<file path="src/rtl/imm_ext_pkg.sv">
// Shared mode codes and buffer-state encoding for the immediate extension pipe.
// No logic; referenced by imm_ext_core and imm_ext_pipe.
// Backpressure: not applicable.
package imm_ext_pkg;

    typedef logic [2:0] mode_t;

    localparam mode_t MODE_ZERO   = 3'd0;
    localparam mode_t MODE_SIGN   = 3'd1;
    localparam mode_t MODE_LUI    = 3'd2;
    localparam mode_t MODE_BRANCH = 3'd3;

    typedef enum logic [1:0] {
        ST_EMPTY = 2'd0,
        ST_ONE   = 2'd1,
        ST_FULL  = 2'd2
    } buf_state_t;

endpackage

</file>
<file path="src/rtl/imm_ext_core.sv">
// Combinational immediate extender (ZERO/SIGN/LUI/BRANCH); IMM_EXT_ILLEGAL_TRAP_EN selects illegal-mode trapping.
// Latency: 0 cycles (pure combinational).
// Backpressure: none; the caller owns flow control.
module imm_ext_core
    import imm_ext_pkg::*;
#(
    parameter int IN_W  = 16,
    parameter int OUT_W = 32
) (
    input  logic [IN_W-1:0]  imm,
    input  mode_t            mode,
    output logic [OUT_W-1:0] value,
    output logic             err
);

    localparam int PAD_W = OUT_W - IN_W;

    logic [OUT_W-1:0] zext;
    logic [OUT_W-1:0] sext;

    assign zext = {{PAD_W{1'b0}}, imm};
    assign sext = {{PAD_W{imm[IN_W-1]}}, imm};

    always_comb begin
        value = zext;
        err   = 1'b0;
        case (mode)
            MODE_ZERO:   value = zext;
            MODE_SIGN:   value = sext;
            MODE_LUI:    value = {imm, {PAD_W{1'b0}}};
            // Shift stays OUT_W wide, so the top two sign bits fall off.
            MODE_BRANCH: value = sext << 2;
            default: begin
`ifdef IMM_EXT_ILLEGAL_TRAP_EN
                value = '0;
                err   = 1'b1;
`else
                value = zext;
                err   = 1'b0;
`endif
            end
        endcase
    end

endmodule

</file>
<file path="src/rtl/imm_ext_pipe.sv">
// Immediate extension stage with a 2-entry in-order output buffer; IMM_EXT_ILLEGAL_TRAP_EN enables out_err trapping.
// Latency: 1 cycle from acceptance into an empty buffer to out_valid.
// Backpressure: registered in_ready drops when both entries are occupied; output holds while out_ready is low.
module imm_ext_pipe
    import imm_ext_pkg::*;
#(
    parameter int IN_W  = 16,
    parameter int OUT_W = 32
) (
    input  logic             clk,
    input  logic             rst_n,
    input  logic             in_valid,
    output logic             in_ready,
    input  logic [IN_W-1:0]  in_imm,
    input  logic [2:0]       in_mode,
    output logic             out_valid,
    input  logic             out_ready,
    output logic [OUT_W-1:0] out_imm,
    output logic             out_err
);

    generate
        if (OUT_W < IN_W + 2) begin : g_width_check
            $error("imm_ext_pipe: OUT_W must be at least IN_W+2");
        end
    endgenerate

    buf_state_t       state;
    logic [OUT_W-1:0] ent0_val;
    logic [OUT_W-1:0] ent1_val;
    logic             ent0_err;
    logic             ent1_err;
    logic [OUT_W-1:0] ext_val;
    logic             ext_err;
    logic             push;
    logic             pop;

    imm_ext_core #(
        .IN_W  (IN_W),
        .OUT_W (OUT_W)
    ) u_core (
        .imm   (in_imm),
        .mode  (in_mode),
        .value (ext_val),
        .err   (ext_err)
    );

    assign push = in_valid && in_ready;
    assign pop  = out_valid && out_ready;

    // Entry 0 is always the head and drives the outputs directly.
    assign out_imm = ent0_val;
    assign out_err = ent0_err;

    always_ff @(posedge clk) begin
        if (!rst_n) begin
            state     <= ST_EMPTY;
            ent0_val  <= '0;
            ent1_val  <= '0;
            ent0_err  <= 1'b0;
            ent1_err  <= 1'b0;
            in_ready  <= 1'b0;
            out_valid <= 1'b0;
        end else begin
            case (state)
                ST_EMPTY: begin
                    in_ready <= 1'b1;
                    if (push) begin
                        ent0_val  <= ext_val;
                        ent0_err  <= ext_err;
                        state     <= ST_ONE;
                        out_valid <= 1'b1;
                    end
                end
                ST_ONE: begin
                    if (push && pop) begin
                        ent0_val <= ext_val;
                        ent0_err <= ext_err;
                    end else if (push) begin
                        ent1_val <= ext_val;
                        ent1_err <= ext_err;
                        state    <= ST_FULL;
                        in_ready <= 1'b0;
                    end else if (pop) begin
                        state     <= ST_EMPTY;
                        out_valid <= 1'b0;
                    end
                end
                ST_FULL: begin
                    if (pop) begin
                        ent0_val <= ent1_val;
                        ent0_err <= ent1_err;
                        state    <= ST_ONE;
                        in_ready <= 1'b1;
                    end
                end
                default: begin
                    state     <= ST_EMPTY;
                    in_ready  <= 1'b1;
                    out_valid <= 1'b0;
                end
            endcase
        end
    end

endmodule

</file>
<file path="config.mk">
export PLATFORM = asap7
export DESIGN_NAME = imm_ext_pipe
export DESIGN_NICKNAME = d
export VERILOG_FILES = /design/src/rtl/imm_ext_pkg.sv /design/src/rtl/imm_ext_core.sv /design/src/rtl/imm_ext_pipe.sv
export SDC_FILE = /design/constraint.sdc
export NUM_CORES = 1
export LEC_CHECK = 0
export BUFFER_PORTS_ARGS = -buffer_cell BUFx2_ASAP7_75t_R
export CORE_UTILIZATION = 38
export CORNER = BC
export DETAILED_ROUTE_END_ITERATION = 6
export PLACE_DENSITY = 0.63
export SLEW_MARGIN = 0
export SYNTH_ARGS = -nofsm -noshare
export SYNTH_HDL_FRONTEND = slang
export SYNTH_SLANG_ARGS = --single-unit
</file>
<file path="constraint.sdc">
# times in ps, capacitances in fF
create_clock -name clk -period 200 [get_ports clk]
set_input_delay 20 -clock clk [delete_from_list [all_inputs] [get_ports clk]]
set_output_delay 20 -clock clk [all_outputs]
set_load 2 [all_outputs]
</file>
==> out/metrics.cfg, run 1 <==
[global_routing]
grt_pass1_wl_um = 1760
grt-ovfl-total = 0
grt_max_degree = 36
track_usage = 0.0698
grt_pass1_vias = 3702

[critical_path]
cpMaxStageDelayCell = DFFHQNx1
crit_path_max_incr_delay_ps = 44
path_cells = INVx2, OR3x1, OR3x1, BUFx6f, NAND2x1, OA211x2
path_common_cell = OR3x1
crit_fanout = 35
r2r_setup_slack_ps = 9
critPathBufInv = 2
worst_ep_arrival_time_ps = 229
cp_data_required_time_ps = 238
cp-start-kind = register
critPathCaptureType = register
crit_family = simple AND/OR/NAND/NOR gates
worstSetupPathType = register to register

[outcome]
status = complete, no violations

[cts]
cts_tree = built
clock_path_buffers = 2
cts.htree.levels = 3
numCtsBuffers = 9
cts_sinks = 68
clock_latency_ps = 46
root_buffer = BUFx4
clkSlewWorstSetupHoldPaths_ps = 16
cts_resized = 0
cts_hold_buf = 0

[route]
m2_length_um = 453
ant_nets = 0
dr_wl_m4_um = 88
drc_errors = 0
drt-total-wl_um = 1080
drt_iter0_drc = 71
routed-wl-m3_um = 495
viasPerCell = 6.97
vias = 3973
wl_per_cell_um = 1.90
dr.pass1.iters = 4

[die]
num_io_pins = 58
fp.dieW_um = 13.9
start_util = 0.390
die_area_um2 = 192
coreArea_um2 = 137
rows = 43
die_h_um = 13.9

[sta]
timing.final.crit_share = 0.953
setup_viol = 0
slew_headroom = 0.726
holdWs_ps = 13.2
tns_ps = 0
post-route-min-period_ps = 191
hold_viol = 0
tightestPinTransition_ps = 87.7
fmax_mhz = 5250
skew_ps = 2.59
drv_slew = 0
rsz0062_at_grt = no

[hold_path]
hold_path_class = input pin to register

[yosys]
synth-simple-area-share = 0.229
synth_fa_ha_area_frac = 0
ys_seq_area_frac = 0.370
synth-compound-area-share = 0.289
synthArstFlopShare = 0
synth_comb_area_leader = compound AO/OA/AOI/OAI gates
synthesis.area_um2 = 53.5
synth-xor-area-share = 0
ys_seq_elements = 68
yosys_warnings = 1
syn_area_per_cell_um2 = 0.123
synth_ff_type = DFFHQNx1
syn_nets = 458
synth_cell_type_count = 27
synth_cells = 435

[pwr]
powerDensity_nw_per_um2 = 21400
p_total_w = 0.00130
max-vdd-ir-drop_uv = 5990
p_leak_nw = 37.5

[finish]
final_util = 0.442
antennaDiodeCount = 0
layout.nets = 502
area_delta_synth_final_pct = 13.4
layout-drive-gt1-share = 0.357

[job]
cap_viol_max_count = 0

[place]
io_buffers = 56
dp_hpwl_um = 778
gp_congestion = 0.581

-- cell type report --
class                           instances  area (um^2)
Inverter                               58         2.65
Sequential cell                        68         19.8
Timing Repair Buffer                   72         5.77
Fill cell                             711         76.6
Tie cell                                1       0.0437
Multi-Input combinational cell        269         27.7
Tap cell                               86         2.51
Clock inverter                          1       0.0729
Clock buffer                           15         2.13
-- metrics by stage --
step,cell area [um^2],setup slack (ps),std cells
4_1_cts,60.8,9.67,571
5_1_grt,60.7,5.80,570
6_report,60.7,9.40,570
3_3_place_gp,58.6,11.5,555
2_1_floorplan,53.5,14.0,435
3_5_place_dp,58.6,8.90,555
-- cells in the mapped netlist (2+ instances only) --
| cell | n | area [um^2] |
|---|---|---|
| NAND2x1 | 66 | 5.77 |
| AND2x2 | 7 | 0.612 |
| OA21x2 | 18 | 1.84 |
| INVx3 | 2 | 0.146 |
| DFFHQNx1 | 68 | 19.8 |
| OA211x2 | 50 | 5.83 |
| AND4x1 | 16 | 1.63 |
| AND3x1 | 17 | 1.49 |
| INVx2 | 4 | 0.233 |
| OR3x1 | 5 | 0.437 |
| BUFx3 | 6 | 0.525 |
| AO221x1 | 3 | 0.437 |
| BUFx2 | 28 | 2.04 |
| BUFx6f | 5 | 0.729 |
| OR4x1 | 14 | 1.43 |
| AO21x1 | 48 | 4.20 |
| AO32x1 | 2 | 0.233 |
| INVx1 | 52 | 2.27 |
| AOI211x1 | 16 | 2.80 |
-- registers in the layout, summed over array words and instances, names as in the netlist --
register,cells
ent1_val,32
in_ready,1
out_imm,32
out_valid,1
state,2
-- worst register-to-register path, stage delays in order, from the launching register on --
cell,delay (ps)
DFFHQNx1,44
INVx2,14
OR3x1,26
OR3x1,28
BUFx6f,23
NAND2x1,28
OA211x2,21
-- metal layers --
metal | GRT usage | vias to the layer above | share of wire
M7 | 0 | - | 0
M6 | 0 | 0 | 0
M5 | 0.0289 | 0 | 0.042
M4 | 0.0261 | 63 | 0.081
M3 | 0.127 | 199 | 0.46
M2 | 0.162 | 2113 | 0.42
M1 | - | 1598 | -
-- cell usage in the layout, fill, tap and decap left out --
master    Yosys  routed
INVx2         4       4
AO21x1       48      48
BUFx2        28      57
BUFx24        0       1
DFFHQNx1     68      68
BUFx4f        0       2
OA211x2      50      50
BUFx3         6      11
AO221x1       3       3
AND2x2        7       7
OR4x1        14      14
AND4x1       16      16
BUFx6f        5       5
INVx1        52      52
OR3x2         1       1
AO32x1        2       2
AND3x1       17      17
OA21x2       18      18
NAND2x1      66      66
OAI21x1       1       1
AND2x4        1       1
TIELOx1       1       1
OR3x1         5       5
AOI211x1     16      16
NOR2x1        1       1
BUFx12        0       2
OR2x2         1       1
AND5x2        1       1
NOR3x1        1       1
INVx3         2       3
BUFx4         0       9
-- what timing repair did --
item                                    4_1_cts  5_1_grt
setup buffers                                 0        0
endpoints found under the hold margin         0        0
endpoints found under the setup margin        0        2
-- report_power, final --
part / switching, W / total (W) / internal (W)
combinational: 0.000136 / 0.000260 / 0.000123
sequential: 0.0000207 / 0.000584 / 0.000563
clock: 0.000185 / 0.000458 / 0.000273
total: 0.000342 / 0.00130 / 0.000960
-- final timing paths --
| path | endpoint | depth (start not counted) | from |
|---|---|---|---|
| hold / removal | out_valid | 4 | out_ready |
| setup reg to reg | ent1_val[0] | 6 | state[1] |
| hold reg to reg | out_imm[28] | 1 | out_imm[28] |
| setup / recovery | ent1_val[0] | 6 | state[1] |
-- kinds of logic (layout without fill, tap and decap cells) --
kind of cell,count (synthesis),in the layout
other,1,1
DFF,68,68
buffers and inverters,97,146
AOI/OAI and AO/OA,138,138
and+or+nand+nor,131,131
No activity file was read; power rests on OpenSTA's default activity.
==> inputs of run 2 (changes only) <==
- CORE_ASPECT_RATIO: not set -> 0.8
==> run 2 against run 1 <==
  * Critical path depth stayed put
  * Flip-flop and latch count did not move
  * Combinational power is 2% higher
  * Cell count shrank 0.53%
  * Register-to-register slack about the same
  * Critical path type unchanged
  * Highest routed layer unchanged
==> out/metrics.cfg, run 2 (same netlist as run 1, synthesis figures left out) <==
[global_routing]
grt-ovfl-total = 0  ; unchanged
grt_max_degree = 30  ; was 36
track_usage = 0.0695  ; was 0.0698
grt_pass1_wl_um = 1740  ; was 1760 um
grt_pass1_vias = 3600  ; was 3702

[sta]
slew_headroom = 0.749  ; was 0.726
timing.final.crit_share = 0.957  ; was 0.953
setup_viol = 0  ; unchanged
tightestPinTransition_ps = 80.2  ; was 87.7 ps
fmax_mhz = 5220  ; was 5250 MHz
post-route-min-period_ps = 191  ; about the same
rsz0062_at_grt = no  ; unchanged
skew_ps = 2.13  ; was 2.59 ps
hold_viol = 0  ; unchanged
drv_slew = 0  ; unchanged
holdWs_ps = 12.1  ; was 13.2 ps
layout_setup_ws_ps = 8.51  ; was 9.40 ps
tns_ps = 0  ; unchanged

[critical_path]
cpMaxStageDelayCell = DFFHQNx1  ; unchanged
crit_family = simple AND/OR/NAND/NOR gates  ; unchanged
critPathBufInv = 2  ; unchanged
worst_ep_arrival_time_ps = 230  ; was 229 ps
r2r_setup_slack_ps = 9  ; about the same
crit_fanout = 29  ; was 35
cp_data_required_time_ps = 239  ; was 238 ps
path_cells = INVx2, OR3x1, OR3x2, BUFx6f, NAND2x1, OA211x2  ; was INVx2, OR3x1, OR3x1, BUFx6f, NAND2x1, OA211x2
critPathCaptureType = register  ; unchanged
cp-start-kind = register  ; unchanged
r2r_start = state[1]  ; unchanged
crit_path_start = state[1]  ; unchanged
crit_path_max_incr_delay_ps = 51  ; was 44 ps
worstSetupPathType = register to register  ; unchanged

[finish]
layout_common_cells = 68 x DFFHQNx1, 66 x NAND2x1, 56 x BUFx2  ; was 68 x DFFHQNx1, 66 x NAND2x1, 57 x BUFx2
layout.nets = 507  ; was 502
fill_cells = 731  ; was 711
layout_commonest_cell = DFFHQNx1  ; unchanged
multiInputGateArea_um2 = 27.7  ; about the same
layout.area.seq_um2 = 19.8  ; unchanged
area_delta_synth_final_pct = 13.9  ; was 13.4%
layout-drive-gt1-share = 0.366  ; was 0.357
antennaDiodeCount = 0  ; unchanged

[cts]
clkSlewWorstSetupHoldPaths_ps = 17  ; was 16 ps
numCtsBuffers = 9  ; unchanged
cts.htree.levels = 3  ; unchanged
cts_tree = built  ; unchanged
postCtsSetupRepairBufs = 0  ; unchanged
root_buffer = BUFx4  ; unchanged
clock_latency_ps = 46  ; about the same
cts_hold_buf = 0  ; unchanged
cts_sinks = 68  ; unchanged
clock_path_buffers = 2  ; unchanged
cts_resized = 0  ; unchanged

[route]
routed-wl-m3_um = 497  ; was 495 um
viasPerCell = 7.06  ; was 6.97
drt_iter0_drc = 91  ; was 71
drc_errors = 0  ; unchanged
wl_per_cell_um = 1.95  ; was 1.90 um
top_layer = M5  ; unchanged
ant_nets = 0  ; unchanged
dr_wl_m4_um = 108  ; was 88 um
m2_length_um = 465  ; was 453 um
vias = 4004  ; was 3973
drt-total-wl_um = 1110  ; was 1080 um
dr.pass1.iters = 4  ; unchanged

[pwr]
p_leak_nw = 38.2  ; was 37.5 nW
max-vdd-ir-drop_uv = 5220  ; was 5990 uV
powerDensity_nw_per_um2 = 21200  ; was 21400 nW/um^2
p_total_w = 0.00129  ; was 0.00130 W

[hold_path]
min_from = in_imm[7]  ; was out_ready
hold_path_class = input pin to register  ; unchanged

[place]
io_buffers = 56  ; unchanged
gp_congestion = 0.575  ; was 0.581
pre_cts_ws_ps = 12.2  ; was 8.90 ps
dp_hpwl_um = 821  ; was 778 um

[die]
start_util = 0.384  ; was 0.390
rows = 39  ; was 43
fp.dieW_um = 15.3  ; was 13.9 um
coreArea_um2 = 139  ; was 137 um^2
num_io_pins = 58  ; unchanged
die_area_um2 = 193  ; was 192 um^2
die_h_um = 12.6  ; was 13.9 um

[outcome]
status = complete, no violations  ; unchanged

[job]
cap_viol_max_count = 0  ; unchanged

run 2: cell count changes in the layout (fill, tap and decap cells not counted), sizes merged:
cell / delta
BUF: +5
run 2: final cells by class:
cell class	count	share of cell area
inverters	58	0.0435
tie cells	1	0.000717
flip-flops and latches	68	0.325
clock inverters	1	0.00120
well taps	78	0.0373
clock buffers	15	0.0337
multi-input cells	269	0.455
repair buffers	77	0.104
run 2: worst reg2reg max path: cells and delay by family (launching register included):
kind / cells / stage delay, ps
AND/OR/NAND/NOR: 3 / 81
AO/OA/AOI/OAI: 1 / 20
buffers and inverters: 2 / 33
flip-flops: 1 / 51
run 2: metal layers:
layer,vias to the layer above,track usage
M1,1608,-
M2,2112,0.175
M3,242,0.124
M4,42,0.0253
M5,0,0.0189
M6,0,0
M7,-,0
run 2: where the power goes:
part           internal (W)  switching [W]
Sequential         0.000563      0.0000209
Clock              0.000257       0.000186
Combinational      0.000127       0.000138
Total              0.000948       0.000345
run 2: worst paths after layout:
| path | to | cells past startpoint |
|---|---|---|
| hold reg to reg | out_imm[23] | 1 |
| setup / recovery | ent1_val[31] | 6 |
| hold / removal | ent1_val[7] | 3 |
| setup reg to reg | ent1_val[31] | 6 |
run 2: per-stage QoR:
step / utilization / instance area, um^2 / cells
2_1_floorplan: - / 53.5 / 435
3_3_place_gp: 0.422 / 58.8 / 551
3_5_place_dp: 0.422 / 58.8 / 551
4_1_cts: 0.438 / 61.0 / 567
5_1_grt: 0.438 / 61.0 / 567
6_report: 0.438 / 61.0 / 567
==> inputs of run 3 (changes only) <==
- ABC_AREA: not set -> 1
- CELL_PAD_IN_SITES_DETAIL_PLACEMENT: not set -> 0
- CELL_PAD_IN_SITES_GLOBAL_PLACEMENT: not set -> 1
- CTS_CLUSTER_SIZE: not set -> 10
- PLACE_DENSITY: 0.63 -> 0.75
==> run 3 against run 2 <==
  * Highest routed layer unchanged
  * Total power up 40%
  * Critical endpoint is now out_imm[18]
  * Die area is 13% higher
  * Core utilization increased by 0.60 points
==> out/metrics.cfg, run 3 <==
[outcome]
status = complete, no violations  ; unchanged

[yosys]
ys_seq_elements = 68  ; unchanged
synth_ff_type = DFFHQNx1  ; unchanged
synth_cells = 517  ; was 435
yosys_warnings = 1  ; unchanged
synth_cell_type_count = 19  ; was 27
synth_area_leaders = DFFHQNx1 32%, NOR2x1 15%, NAND3x1 7.8%  ; was DFFHQNx1 37%, OA211x2 11%, NAND2x1 11%
synthesis.area_um2 = 61.5  ; was 53.5 um^2
ys_seq_area_frac = 0.323  ; was 0.370
syn_nets = 540  ; was 458
synthArstFlopShare = 0  ; unchanged
syn_area_per_cell_um2 = 0.119  ; was 0.123 um^2
synth_top_area_share = 0.323  ; was 0.370
synth.most_common_cell = NOR2x1  ; was DFFHQNx1
yosysTopAreaCell = DFFHQNx1  ; unchanged
yosys-top-cells-count = 102 x NOR2x1, 68 x DFFHQNx1, 56 x INVx1  ; was 68 x DFFHQNx1, 66 x NAND2x1, 52 x INVx1

[sta]
timing.final.crit_share = 0.992  ; was 0.957
skew_ps = 2.86  ; was 2.13 ps
tns_ps = 0  ; unchanged
tightestPinTransition_ps = 84.9  ; was 80.2 ps
fmax_mhz = 5040  ; was 5220 MHz
drv_slew = 0  ; unchanged
rsz0062_at_grt = no  ; unchanged
hold_viol = 0  ; unchanged
slew_headroom = 0.735  ; was 0.749
post-route-min-period_ps = 198  ; was 191 ps
setup_viol = 0  ; unchanged

[route]
m2_length_um = 547  ; was 465 um
vias = 4223  ; was 4004
dr_wl_m4_um = 94  ; was 108 um
wl_per_cell_um = 1.87  ; was 1.95 um
drt_iter0_drc = 60  ; was 91
drt-total-wl_um = 1230  ; was 1110 um
ant_nets = 0  ; unchanged
dr.pass1.iters = 3  ; was 4
viasPerCell = 6.40  ; was 7.06
drc_errors = 0  ; unchanged
routed-wl-m3_um = 565  ; was 497 um

[hold_path]
min_from = in_imm[12]  ; was in_imm[7]
hold_path_class = input pin to register  ; unchanged

[cts]
cts.htree.levels = 3  ; unchanged
numCtsBuffers = 9  ; unchanged
clock_latency_ps = 48  ; was 46 ps
cts_tree = built  ; unchanged
clock_path_buffers = 2  ; unchanged
cts_sinks = 68  ; unchanged
clkSlewWorstSetupHoldPaths_ps = 16  ; was 17 ps
root_buffer = BUFx4  ; unchanged

[die]
coreArea_um2 = 157  ; was 139 um^2
start_util = 0.392  ; was 0.384
num_io_pins = 58  ; unchanged
fp.dieW_um = 16.2  ; was 15.3 um
die_area_um2 = 217  ; was 193 um^2
rows = 41  ; was 39
die_h_um = 13.4  ; was 12.6 um

[finish]
layout_commonest_cell = NOR2x1  ; was DFFHQNx1
final_util = 0.444  ; was 0.438
antennaDiodeCount = 0  ; unchanged
layout-drive-gt1-share = 0.280  ; was 0.366
area_delta_synth_final_pct = 13.0  ; was 13.9%
layout.nets = 597  ; was 507
layout_common_cells = 102 x NOR2x1, 66 x DFFHQNx1, 60 x BUFx2  ; was 68 x DFFHQNx1, 66 x NAND2x1, 56 x BUFx2

[critical_path]
r2r_setup_slack_ps = 2  ; was 9 ps
crit_path_max_incr_delay_ps = 52  ; was 51 ps
cp-start-kind = register  ; unchanged
crit_path_start = state[0]  ; was state[1]
crit_family = simple AND/OR/NAND/NOR gates  ; unchanged
path_common_cell = NOR2x1
worst_ep_arrival_time_ps = 237  ; was 230 ps
cpMaxStageDelayCell = DFFHQNx2  ; was DFFHQNx1
crit_fanout = 30  ; was 29
critPathCaptureType = register  ; unchanged
path_cells = NAND2x1, NOR2x1, NOR2x2, BUFx10, NAND3x1, NOR2x1, NOR2x1  ; was INVx2, OR3x1, OR3x2, BUFx6f, NAND2x1, OA211x2
worstSetupPathType = register to register  ; unchanged
cp_data_required_time_ps = 239  ; about the same
critPathBufInv = 1  ; was 2
r2r_start = state[0]  ; was state[1]

[pwr]
powerDensity_nw_per_um2 = 26000  ; was 21200 nW/um^2
p_total_w = 0.00181  ; was 0.00129 W
p_leak_nw = 43.3  ; was 38.2 nW
max-vdd-ir-drop_uv = 6900  ; was 5220 uV

[place]
dp_hpwl_um = 888  ; was 821 um
gp_congestion = 0.561  ; was 0.575
io_buffers = 56  ; unchanged

[global_routing]
grt_pass1_wl_um = 1990  ; was 1740 um
grt_pass1_vias = 4025  ; was 3600
grt_max_degree = 35  ; was 30
grt-ovfl-total = 0  ; unchanged
track_usage = 0.0723  ; was 0.0695

[job]
cap_viol_max_count = 0  ; unchanged

run 3: cell types whose count changed in the layout (fill, tap and decap cells not counted), sizes merged, moves of 14 or more:
cell	before	now
AND4	16	0
AOI21	0	36
AOI211	16	0
NAND2	66	43
NAND3	0	30
NOR2	1	108
OA211	50	0
OAI21	1	35
OR2	1	32
OR4	14	0
run 3: layer usage:
layer | up-vias | GRT usage | part of all wire
M7 | - | 0 | 0
M6 | 0 | 0 | 0
M5 | 0 | 0.0156 | 0.021
M4 | 41 | 0.0290 | 0.076
M3 | 173 | 0.133 | 0.46
M2 | 2270 | 0.176 | 0.44
M1 | 1739 | - | -
run 3: layout make-up:
cell class | instances | area (um^2)
Clock buffer | 14 | 1.49
Clock inverter | 1 | 0.0729
Fill cell | 802 | 87.1
Inverter | 62 | 2.80
Multi-Input combinational cell | 353 | 36.2
Sequential cell | 68 | 19.9
Tap cell | 82 | 2.39
Tie cell | 1 | 0.0437
Timing Repair Buffer | 79 | 6.66
run 3: power breakdown:
part,switching (W),internal [W]
Clock,0.000181,0.000174
Sequential,0.0000332,0.000662
Combinational,0.000467,0.000292
run 3: tightest hold or removal path, cell delays in order:
cell and delay, ps:
BUFx2 14, INVx1 6, OA21x2 16, AOI21x1 7
run 3: metrics by stage:
| stage | setup WS (ps) | hold WS [ps] | instance area, um^2 | std cells |
|---|---|---|---|---|
| floorplan | 17.4 | 27.9 | 61.5 | 517 |
| global placement | 3.77 | 35.3 | 67.1 | 639 |
| detailed placement | 2.09 | 35.9 | 67.1 | 639 |
| CTS | 0.979 | 2.07 | 68.8 | 655 |
| global route | 0.588 | 1.67 | 69.5 | 660 |
| finish | 1.68 | 3.96 | 69.5 | 660 |
run 3: path summary, 6_finish.rpt:
check	to	depth (start not counted)
worst max-delay path	out_imm[18]	7
worst min-delay path	ent1_val[28]	4
worst max register to register	out_imm[18]	7
worst min register to register	ent1_val[31]	1
run 3: kinds of logic (layout without fill, tap and decap cells):
group | Yosys count | count (layout) | synth area share
DFF | 68 | 68 | 0.323
buffers and inverters | 95 | 156 | 0.0913
AOI/OAI and AO/OA | 124 | 124 | 0.214
and+or+nand+nor | 229 | 229 | 0.371
other | 1 | 1 | 0.000712
run 3: repair_timing:
item,CTS,global route
setup buffers,0,5
gates resized for setup,0,6
setup endpoints to repair,0,16
endpoints found under the hold margin,1,0
hold buffers,1,0
